--- config.mk ---
export PLATFORM = ihp-sg13g2
export DESIGN_NAME = glb_stream_loader
export DESIGN_NICKNAME = d
export VERILOG_FILES = /design/src/rtl/shared_pkg.sv /design/src/rtl/glb_addr_gen.sv /design/src/rtl/glb_stream_loader.sv
export SDC_FILE = /design/constraint.sdc
export NUM_CORES = 1
export LEC_CHECK = 0
export BUFFER_PORTS_ARGS = -buffer_cell sg13g2_buf_1
export CAP_MARGIN = 5
export CORE_MARGIN = 25
export CORE_UTILIZATION = 50
export DETAILED_ROUTE_END_ITERATION = 7
export PLACE_DENSITY = 0.78
export SYNTH_ARGS = -nofsm -noshare
export SYNTH_HDL_FRONTEND = slang
export SYNTH_SLANG_ARGS = --single-unit
--- constraint.sdc ---
create_clock -name clk -period 3.5 [get_ports clk]
set_clock_uncertainty 0.05 [all_clocks]
set_input_delay 1.05 -clock clk [delete_from_list [all_inputs] [get_ports clk]]
set_output_delay 1.05 -clock clk [all_outputs]
set_load 0.05 [all_outputs]
--- src/rtl/shared_pkg.sv ---
// rtl/shared_pkg.sv - shared GLB widths, data/loader enums and bank decode helper
package shared_pkg;

  localparam int DATA_WIDTH = 16;
  localparam int ADDR_WIDTH = 17;
  localparam int NUM_BANKS  = 4;

  typedef enum logic [1:0] {
    IFMAP  = 2'd0,
    FILTER = 2'd1,
    BIAS   = 2'd2,
    PSUM   = 2'd3
  } data_t;

  typedef enum logic [1:0] {
    IDLE = 2'd0,
    LOAD = 2'd1,
    DONE = 2'd2
  } loader_state_t;

  // One-hot bank enable for a flat word address; the bank is the low two bits.
  function automatic logic [NUM_BANKS-1:0] bank_of(input logic [ADDR_WIDTH-1:0] addr);
    return NUM_BANKS'(1) << addr[1:0];
  endfunction

endpackage

--- src/rtl/glb_addr_gen.sv ---
// rtl/glb_addr_gen.sv - load address/remaining counters with bank/row split
module glb_addr_gen #(
  parameter int ADDR_WIDTH = shared_pkg::ADDR_WIDTH
) (
  input  logic                  clk,
  input  logic                  rst,
  input  logic                  load,
  input  logic [ADDR_WIDTH-1:0] base_addr,
  input  logic [ADDR_WIDTH-1:0] num_words,
  input  logic                  step,
  output logic                  last_word,
  output logic [3:0]            bank_onehot,
  output logic [ADDR_WIDTH-3:0] bank_row
);
  import shared_pkg::*;

  logic [ADDR_WIDTH-1:0]            cur_addr;
  logic [ADDR_WIDTH-1:0]            remaining;
  logic [shared_pkg::ADDR_WIDTH-1:0] addr_lo;

  // Address wraps naturally at 2^ADDR_WIDTH; remaining counts down to the last word.
  always_ff @(posedge clk) begin
    if (rst) begin
      cur_addr  <= '0;
      remaining <= '0;
    end else if (load) begin
      cur_addr  <= base_addr;
      remaining <= num_words;
    end else if (step) begin
      cur_addr  <= cur_addr + ADDR_WIDTH'(1);
      remaining <= remaining - ADDR_WIDTH'(1);
    end
  end

  // Only the bank bits feed the decode, so the helper works for any ADDR_WIDTH.
  always_comb begin
    addr_lo     = '0;
    addr_lo[1:0] = cur_addr[1:0];
    bank_onehot = bank_of(addr_lo);
    bank_row    = cur_addr[ADDR_WIDTH-1:2];
    last_word   = (remaining == {{(ADDR_WIDTH-1){1'b0}}, 1'b1});
  end

endmodule

--- src/rtl/glb_stream_loader.sv ---
// rtl/glb_stream_loader.sv - GLB front-door stream loader, optional GLB_LOADER_CHECKSUM_EN
module glb_stream_loader #(
  parameter int DATA_WIDTH = shared_pkg::DATA_WIDTH,
  parameter int ADDR_WIDTH = shared_pkg::ADDR_WIDTH
) (
  input  logic                  clk,
  input  logic                  rst,
  input  logic                  cmd_valid,
  output logic                  cmd_ready,
  input  logic [1:0]            cmd_glb,
  input  logic [ADDR_WIDTH-1:0] cmd_base_addr,
  input  logic [ADDR_WIDTH-1:0] cmd_num_words,
  input  logic                  s_valid,
  output logic                  s_ready,
  input  logic [DATA_WIDTH-1:0] s_data,
  input  logic                  wr_stall,
  output logic [1:0]            glb_sel,
  output logic [3:0]            bank_we,
  output logic [ADDR_WIDTH-3:0] bank_addr,
  output logic [DATA_WIDTH-1:0] bank_wdata,
  output logic                  busy,
  output logic                  done,
  output logic [DATA_WIDTH-1:0] checksum
);
  import shared_pkg::*;

  loader_state_t         state, state_next;
  data_t                 glb_q;
  logic                  cmd_accept;
  logic                  word_accept;
  logic                  last_word;
  logic [3:0]            bank_onehot;
  logic [ADDR_WIDTH-3:0] bank_row;

  assign cmd_ready   = (state == IDLE);
  assign cmd_accept  = cmd_valid && cmd_ready;
  assign s_ready     = (state == LOAD) && !wr_stall;
  assign word_accept = s_valid && s_ready;
  assign busy        = (state != IDLE);
  assign done        = (state == DONE);

  glb_addr_gen #(
    .ADDR_WIDTH(ADDR_WIDTH)
  ) u_addr_gen (
    .clk        (clk),
    .rst        (rst),
    .load       (cmd_accept),
    .base_addr  (cmd_base_addr),
    .num_words  (cmd_num_words),
    .step       (word_accept),
    .last_word  (last_word),
    .bank_onehot(bank_onehot),
    .bank_row   (bank_row)
  );

  // State register.
  always_ff @(posedge clk) begin
    if (rst) state <= IDLE;
    else     state <= state_next;
  end

  // Next state: a zero-length command goes straight to DONE; DONE lasts one cycle.
  always_comb begin
    state_next = state;
    case (state)
      IDLE: if (cmd_accept) state_next = (cmd_num_words != '0) ? LOAD : DONE;
      LOAD: if (word_accept && last_word) state_next = DONE;
      DONE: state_next = IDLE;
      default: state_next = IDLE;
    endcase
  end

  // Latch the target GLB for the whole command.
  always_ff @(posedge clk) begin
    if (rst)             glb_q <= IFMAP;
    else if (cmd_accept) glb_q <= data_t'(cmd_glb);
  end

  // Registered write port: one write the cycle after each accepted word, none otherwise.
  always_ff @(posedge clk) begin
    if (rst) begin
      bank_we    <= '0;
      bank_addr  <= '0;
      bank_wdata <= '0;
      glb_sel    <= '0;
    end else begin
      bank_we <= word_accept ? bank_onehot : '0;
      if (word_accept) begin
        bank_addr  <= bank_row;
        bank_wdata <= s_data;
        glb_sel    <= glb_q;
      end
    end
  end

`ifdef GLB_LOADER_CHECKSUM_EN
  logic [DATA_WIDTH-1:0] csum_q;

  // XOR of every accepted word, cleared on command accept and held after done.
  always_ff @(posedge clk) begin
    if (rst)              csum_q <= '0;
    else if (cmd_accept)  csum_q <= '0;
    else if (word_accept) csum_q <= csum_q ^ s_data;
  end

  assign checksum = csum_q;
`else
  assign checksum = '0;
`endif

endmodule

==> impl_metrics.json, run 1 <==
{
  "avgRoutedWirePerCell_um": 24.4,
  "wl_um": 15400,
  "postSynthCellCount": 434,
  "grt_pass1_wl_um": 24100,
  "synthXorXnorAreaFrac": 0.0210,
  "taps": 0,
  "initial_core_util": 0.522,
  "place_area_sq_um": 8200,
  "fin_util": 0.652,
  "post-cts-setup-buffers": 0,
  "comb_power_share": 0.087,
  "crit_required_ps": 2400,
  "io-pin-count": 114,
  "yosys_warnings": 1,
  "ys_seq_area_frac": 0.532,
  "holdBufCountCts": 0,
  "cp_max_fo": 3,
  "dr.pass1.iters": 4,
  "drc": 0,
  "dieArea_sq_um": 28100,
  "drv_slew": 0,
  "max_freq_ghz": 0.398,
  "multiInputGateArea_sq_um": 2890,
  "row_count": 30,
  "cts-htree-levels": 4,
  "setup_viol_count_final": 0,
  "drive_above_1_share": 0.0363,
  "die_h_um": 168,
  "synthTopCellsByCount": "nand2_1 (92), dfrbpq_1 (75), a21oi_1 (58)",
  "vias": 3448,
  "worstPathArrival_ps": 1420,
  "status": "finished with violations",
  "holdWs_ps": 243,
  "coreArea_sq_um": 13200,
  "seq_area_sq_um": 3670,
  "grt_pass1_vias": 3518,
  "synth_ff_type": "dfrbpq_1",
  "synth_mux_area_frac": 0.0131,
  "seqPwrFrac": 0.622,
  "synth_comb_area_leader": "simple AND/OR/NAND/NOR gates",
  "nFillCells": 699,
  "clockBufferDepth": 2,
  "synth_area_sq_um": 6910,
  "dr_wl_metal4_um": 369,
  "yosysMostFrequentCell": "nand2_1",
  "cts_made_buffers": 17,
  "portBuffers": 97,
  "syn_area_per_cell_sq_um": 15.9,
  "setup_ws_ps": 985,
  "fin_crit_sh": 0.719,
  "start_kind": "input pin",
  "synth_top_area_cell": "dfrbpq_1",
  "total_power_mw": 1.98,
  "wl_metal2_um": 9020,
  "hold_viol": 0,
  "p_int_mw": 1.61,
  "grtUsageTotal": 0.0757,
  "ant_nets": 0,
  "dr.max_layer_used": "Metal4",
  "syn_to_final_growth_pct": 24.7,
  "cts_num_sinks": 75,
  "slowest_stage": "buf_1",
  "hold_path.class": "reg -> reg",
  "drv_fanout": 1,
  "cpPeakStageDelay_ps": 220,
  "power.density_nw_per_um2": 230,
  "post_cts_resized": 0,
  "synth_area_leaders": "dfrbpq_1 (53%), nand2_1 (9.7%), a21oi_1 (7.6%)",
  "place_ws_ps": 988,
  "synth_cell_types": 32,
  "nNetsFinal": 688,
  "via_per_inst": 5.44,
  "drtIter0Drc": 162,
  "cts_root_buf": "buf_4",
  "reg2reg_depth": 7,
  "clock_latency_ps": 330,
  "violations": "max-fanout violations",
  "p_sw_frac": 0.188,
  "worst_pin_slew_ps": 369,
  "cp-end-kind": "output port",
  "cts_tree": "done",
  "clkPwrFrac": 0.291,
  "place_congestion": 0.533,
  "synth-compound-area-share": 0.139,
  "cp_common_cell": "buf_1",
  "slew-limit-headroom": 0.853,
  "path_cells": "buf_1 -> nor2_1 -> buf_1",
  "synth_seq_cells": 75,
  "holdPathStages": 2,
  "cts.clk_slew.worst_paths_ps": 30,
  "finalNonFillerCells": 634,
  "dpl.cell_count": 612,
  "maxCapViolations": 0,
  "power.leakage_nw": 318,
  "power_switching_uw": 371,
  "fp.dieW_um": 168,
  "grt_overflow": 0,
  "synth_top_area_frac": 0.532,
  "design_area_sq_um": 8620,
  "critPathKind": "in -> out",
  "grt_start_max_net_pins": 17,
  "route.metal3.wl_um": 6050,
  "synth-simple-area-share": 0.245,
  "setup-tns-final_ps": 0,
  "dp_hpwl_um": 12600,
  "rsz0062_at_grt": "false",
  "antenna_cells": 0,
  "antenna_found_initial": 0,
  "ir_worst_vdd_uv": 5390,
  "post-route-min-period_ps": 2520
}
[path summary, 6_finish.rpt]
path                      start       endpoint  slack, ps
setup / recovery       wr_stall        s_ready        980
hold / removal    bank_wdata[0]  bank_wdata[0]        240
setup reg to reg       state[0]   bank_addr[6]       1760
hold reg to reg   bank_wdata[0]  bank_wdata[0]        240
[layout by cell type, fill, tap and decap left out, types with 7 or more instances in the layout]
| master | instances |
|---|---|
| nor2_1 | 28 |
| nand3_1 | 7 |
| xnor2_1 | 9 |
| nor3_1 | 22 |
| nand2_1 | 92 |
| o21ai_1 | 20 |
| tiehi | 75 |
| buf_1 | 127 |
| buf_8 | 16 |
| dfrbpq_1 | 75 |
| a221oi_1 | 8 |
| tielo | 16 |
| inv_1 | 15 |
| a21oi_1 | 58 |
| a22oi_1 | 8 |
| nor4_1 | 8 |
[per-layer routing]
| layer | up-vias | track usage |
|---|---|---|
| Metal5 | - | 0 |
| Metal4 | 0 | 0.00111 |
| Metal3 | 68 | 0.104 |
| Metal2 | 1532 | 0.210 |
| Metal1 | 1848 | - |
[power groups by stage]
stage	combinational, mW	sequential [mW]	clock [mW]
6_report	0.173	1.23	0.576
5_1_grt	0.192	1.23	0.627
4_1_cts	0.170	1.23	0.587
3_5_place_dp	0.169	1.24	0
3_3_place_gp	0.166	1.24	0
2_1_floorplan	0.113	1.25	0
[registers in the layout, summed over array words and instances (netlist names)]
name and count:
u_addr_gen.cur_addr 17, u_addr_gen.remaining 17, bank_wdata 16, bank_addr 15, bank_we 4, glb_q 2
glb_sel 2, state 2
[kinds of logic (layout without fill, tap and decap cells)]
logic type / count (synthesis) / count (layout)
AO/OA/AOI/OAI: 98 / 98
AND/OR/NAND/NOR: 196 / 196
other: 2 / 91
buffers and inverters: 48 / 159
flip-flops: 75 / 75
XOR/XNOR: 10 / 10
multiplexers: 5 / 5
[layout make-up]
cell class	instances	area share
clock buffer	17	0.0455
timing repair buffer	127	0.107
inverter	10	0.00632
tie	91	0.0766
clock inverter	5	0.00316
multi-input combinational	309	0.335
sequential	75	0.426
[critical path, delay by kind of cell]
| kind | cells | cell delay (ps) |
|---|---|---|
| AND/OR/NAND/NOR | 1 | 70 |
| buffers and inverters | 2 | 300 |
No activity file was read; power rests on OpenSTA's default activity.
==> run 2: changes to the inputs <==
==> constraint.sdc (replaced) <==
create_clock -name clk -period 2.42 [get_ports clk]
set_clock_uncertainty 0.05 [all_clocks]
set_input_delay 0.726 -clock clk [delete_from_list [all_inputs] [get_ports clk]]
set_output_delay 0.726 -clock clk [all_outputs]
set_load 0.05 [all_outputs]
==> impl_metrics.json, run 2 (same netlist as run 1, synthesis figures left out) <==
{
  "die_h_um": 168,
  "dpl.cell_count": 615,
  "hold_path.class": "reg -> reg",
  "maxCapViolations": 0,
  "drv_fanout": 1,
  "ant_nets": 0,
  "avgRoutedWirePerCell_um": 24.5,
  "drc": 0,
  "worstPathArrival_ps": 1100,
  "final_common_cell": "buf_1",
  "initial_core_util": 0.522,
  "cts_num_sinks": 75,
  "start_kind": "input pin",
  "setup_viol_count_final": 0,
  "nNetsFinal": 691,
  "power.density_nw_per_um2": 331,
  "finalNonFillerCells": 637,
  "cts_tree": "done",
  "total_power_mw": 2.86,
  "r2r_end": "u_addr_gen.remaining[16]",
  "clock_latency_ps": 330,
  "grt_pass1_vias": 3602,
  "worst_pin_slew_ps": 342,
  "drtIter0Drc": 242,
  "wl_um": 15600,
  "final_cell_mix": "buf_1 (129), nand2_1 (92), dfrbpq_1 (75), tiehi (75), a21oi_1 (58)",
  "post-route-min-period_ps": 1870,
  "holdPathEnd": "glb_sel[1]",
  "holdBufCountCts": 0,
  "hold_viol": 0,
  "dr.pass1.iters": 4,
  "cts_made_buffers": 17,
  "dieArea_sq_um": 28100,
  "violations": "max-fanout violations",
  "row_count": 30,
  "hp-start": "glb_q[1]",
  "cts.clk_slew.worst_paths_ps": 30,
  "syn_to_final_growth_pct": 25.1,
  "holdPathStages": 2,
  "slew-limit-headroom": 0.864,
  "fin_crit_sh": 0.773,
  "portBuffers": 97,
  "drive_above_1_share": 0.0377,
  "crit_required_ps": 1640,
  "coreArea_sq_um": 13200,
  "ir_worst_vdd_uv": 4190,
  "cp-end-kind": "output port",
  "dp_hpwl_um": 12700,
  "post_cts_resized": 0,
  "grtUsageTotal": 0.0769,
  "reg2reg_slack_ps": 930,
  "cts_root_buf": "buf_4",
  "post-cts-setup-buffers": 0,
  "place_area_sq_um": 8220,
  "grt_pass1_wl_um": 24300,
  "design_area_sq_um": 8640,
  "clockBufferDepth": 2,
  "timing.rr.start": "state[0]",
  "grt_start_max_net_pins": 17,
  "place_congestion": 0.533,
  "via_per_inst": 5.57,
  "critPathKind": "in -> out",
  "antenna_cells": 0,
  "io-pin-count": 114,
  "max_freq_ghz": 0.534,
  "drv_slew": 0,
  "cp_max_fo": 3,
  "power.leakage_nw": 318,
  "taps": 0,
  "vias": 3545,
  "cts-htree-levels": 4,
  "fp.dieW_um": 168,
  "antenna_found_initial": 0,
  "largestRegisters": "u_addr_gen.cur_addr (17), u_addr_gen.remaining (17), bank_wdata (16)",
  "setup-tns-final_ps": 0,
  "grt_overflow": 0,
  "reg2reg_depth": 6,
  "rsz0062_at_grt": "false",
  "status": "finished with violations"
}
[run 2: worst max path at each step]
stage / endpoint / slack [ps] / start / depth (start not counted)
3_3_place_gp: bank_wdata[11] / 500 / s_valid / 8
3_5_place_dp: bank_wdata[12] / 450 / s_valid / 8
4_1_cts: s_ready / 540 / wr_stall / 3
5_1_grt: s_ready / 480 / state[0] / 3
6_report: s_ready / 550 / wr_stall / 3
2_1_floorplan: s_ready / 600 / wr_stall / 1
[run 2: cell type report]
type	count	area, sq um
Tie cell	91	660
Clock buffer	17	392
Sequential cell	75	3670
Clock inverter	5	27.2
Fill cell	694	4580
Timing Repair Buffer	130	945
Inverter	10	54.4
Multi-Input combinational cell	309	2890
[run 2: through the flow]
stage          setup WS [ps]  hold slack [ps]   util
3_5_place_dp             450              239  0.622
2_1_floorplan            600              223      -
4_1_cts                  544              246  0.653
5_1_grt                  481              253  0.653
6_report                 548              245  0.653
3_3_place_gp             499              231  0.622
[run 2: power by group]
group	total, mW	switching [mW]	internal, mW
Sequential	1.78	0.0351	1.75
Clock	0.830	0.326	0.504
Combinational	0.253	0.175	0.0777
Total	2.86	0.536	2.33
[run 2: critical path, cell delays in order]
cell and delay, ps:
buf_1 80, nor2_1 70, buf_1 220
[run 2: per-layer routing]
metal,vias up,routed length (um),GRT usage,part of all wire
Metal1,1856,-,-,-
Metal2,1595,8970,0.211,0.58
Metal3,94,6210,0.108,0.40
Metal4,0,413,0,0.026
Metal5,-,0,0,0
==> run 3: changes to the inputs <==
--- a/config.mk
+++ b/config.mk
@@ -5,12 +5,13 @@
 export SDC_FILE = /design/constraint.sdc
 export NUM_CORES = 1
 export LEC_CHECK = 0
+export ABC_AREA = 1
 export BUFFER_PORTS_ARGS = -buffer_cell sg13g2_buf_1
 export CAP_MARGIN = 5
 export CORE_MARGIN = 25
-export CORE_UTILIZATION = 50
+export CORE_UTILIZATION = 48
 export DETAILED_ROUTE_END_ITERATION = 7
-export PLACE_DENSITY = 0.78
+export PLACE_DENSITY = 0.79
 export SYNTH_ARGS = -nofsm -noshare
 export SYNTH_HDL_FRONTEND = slang
 export SYNTH_SLANG_ARGS = --single-unit
==> constraint.sdc (replaced) <==
create_clock -name clk -period 1.6 [get_ports clk]
set_clock_uncertainty 0.05 [all_clocks]
set_input_delay 0.48 -clock clk [delete_from_list [all_inputs] [get_ports clk]]
set_output_delay 0.48 -clock clk [all_outputs]
set_load 0.05 [all_outputs]
==> impl_metrics.json, run 3 <==
{
  "route.metal3.wl_um": 6800,
  "synth_area_sq_um": 6830,
  "clock_latency_ps": 330,
  "fp.dieW_um": 169,
  "setup_viol_count_final": 0,
  "grtUsageTotal": 0.0737,
  "drtIter0Drc": 221,
  "crit_required_ps": 1770,
  "hold_viol": 0,
  "design_area_sq_um": 8950,
  "maxCapViolations": 0,
  "synth_top_area_cell": "dfrbpq_1",
  "cp-end-kind": "register",
  "portBuffers": 97,
  "largestRegisters": "u_addr_gen.cur_addr (17), u_addr_gen.remaining (17), bank_wdata (16)",
  "syn_to_final_growth_pct": 31.0,
  "ys_seq_area_frac": 0.538,
  "start_kind": "register",
  "io-pin-count": 114,
  "max_freq_ghz": 0.632,
  "row_count": 31,
  "grt_overflow": 0,
  "dr_wl_metal4_um": 510,
  "cts_tree": "done",
  "vias": 3645,
  "yosysMostFrequentCell": "dfrbpq_1",
  "cpPeakStageDelay_ps": 210,
  "antenna_found_initial": 0,
  "initial_core_util": 0.492,
  "grt_pass1_wl_um": 23800,
  "via_per_inst": 5.36,
  "power.leakage_nw": 347,
  "cts-htree-levels": 4,
  "dieArea_sq_um": 28700,
  "fin_crit_sh": 0.989,
  "synth_ff_type": "dfrbpq_1",
  "cts_made_buffers": 17,
  "avgRoutedWirePerCell_um": 23.1,
  "dr.max_layer_used": "Metal5",
  "synth_area_leaders": "dfrbpq_1 (54%), a21oi_1 (9.8%), o21ai_1 (6.6%)",
  "hold_path.class": "reg -> reg",
  "ir_worst_vdd_uv": 6250,
  "drv_slew": 0,
  "postSynthCellCount": 441,
  "finalNonFillerCells": 680,
  "final_cell_mix": "buf_1 (153), tiehi (75), a21oi_1 (74)",
  "dp_hpwl_um": 12800,
  "synthTopCellsByCount": "dfrbpq_1 (75), a21oi_1 (74), inv_1 (58)",
  "drive_above_1_share": 0.0765,
  "worst_pin_slew_ps": 234,
  "place_area_sq_um": 8420,
  "violations": "max-fanout violations",
  "fin_util": 0.644,
  "slew-limit-headroom": 0.907,
  "status": "finished with violations",
  "worstPathArrival_ps": 1750,
  "drc": 0,
  "grt_start_max_net_pins": 17,
  "antenna_cells": 0,
  "synth_cell_types": 29,
  "die_h_um": 169,
  "rsz0062_at_grt": "true",
  "synth_top_area_frac": 0.538,
  "cp_max_fo": 4,
  "taps": 0,
  "holdBufCountCts": 0,
  "slowest_stage": "nand4_1",
  "cts.clk_slew.worst_paths_ps": 30,
  "place_congestion": 0.567,
  "wl_metal2_um": 8430,
  "ant_nets": 0,
  "clockBufferDepth": 2,
  "synth_seq_cells": 75,
  "cts_root_buf": "buf_4",
  "wl_um": 15700,
  "yosys_warnings": 1,
  "path_cells": "inv_1 -> nor3_2 -> nand4_1 -> nor3_2 -> nand4_1 -> nor3_2 -> buf_1 -> nand4_1 -> nor2b_1 -> nor2b_1",
  "syn_area_per_cell_sq_um": 15.5,
  "dpl.cell_count": 648,
  "final_common_cell": "buf_1",
  "coreArea_sq_um": 13900,
  "cts_num_sinks": 75,
  "post-route-min-period_ps": 1580,
  "power.density_nw_per_um2": 510,
  "nFillCells": 747,
  "drv_fanout": 1,
  "nNetsFinal": 734,
  "critPathKind": "reg -> reg",
  "grt_pass1_vias": 3629,
  "dr.pass1.iters": 4
}
[run 3: per-layer routing]
| metal | vias up | track usage |
|---|---|---|
| Metal1 | 1929 | - |
| Metal2 | 1610 | 0.187 |
| Metal3 | 104 | 0.116 |
| Metal4 | 2 | 0 |
| Metal5 | - | 0 |
[run 3: path summary, 6_finish.rpt]
path         slack [ps]                    from  depth (start not counted)                 endpoint
max                  20  u_addr_gen.cur_addr[3]                         10  u_addr_gen.cur_addr[16]
min reg2reg         230           bank_wdata[1]                          2            bank_wdata[1]
max reg2reg          20  u_addr_gen.cur_addr[3]                         10  u_addr_gen.cur_addr[16]
min                 230           bank_wdata[1]                          2            bank_wdata[1]
[run 3: area by class of cell]
cell class | instances | area, sq um | area share
sequential | 75 | 3680 | 0.411
multi-input combinational | 266 | 2560 | 0.286
clock inverter | 5 | 27.2 | 0.00304
timing repair buffer | 168 | 1320 | 0.147
inverter | 58 | 316 | 0.0353
tie | 91 | 660 | 0.0738
clock buffer | 17 | 392 | 0.0438
[run 3: cell families after synthesis]
logic type	count (synthesis)	share of synthesized area
and+or+nand+nor	108	0.141
AOI/OAI and AO/OA	149	0.210
DFF	75	0.538
xor gates and xnor gates	9	0.0191
buffers and inverters	98	0.0898
other	2	0.00212
[run 3: repair_timing]
action                                  4_1_cts  5_1_grt
endpoints found under the setup margin        0       11
gates resized for setup                       0       12
endpoints found under the hold margin         0        0
setup buffers                                 0       10
[run 3: where the power goes]
part	internal [mW]	switching, mW
logic	0.184	0.392
registers	2.68	0.0494
clock network	0.762	0.494
total	3.63	0.935
[run 3: metrics by stage]
stage | power (mW) | setup TNS [ps] | setup WS (ps) | hold WS, ps
floorplan | 3.12 | 0 | 33.8 | 202
global placement | 3.29 | 0 | 122 | 214
detailed placement | 3.30 | -70.4 | -27.8 | 227
CTS | 4.57 | 0 | 31.1 | 237
global route | 4.74 | -360 | -119 | 246
finish | 4.56 | 0 | 18.2 | 234
[run 3: critical path, delay by kind of cell (launching register included)]
| family | cells | cell delay, ps |
|---|---|---|
| buf+inv | 2 | 160 |
| simple gates | 8 | 1060 |
| flops | 1 | 200 |
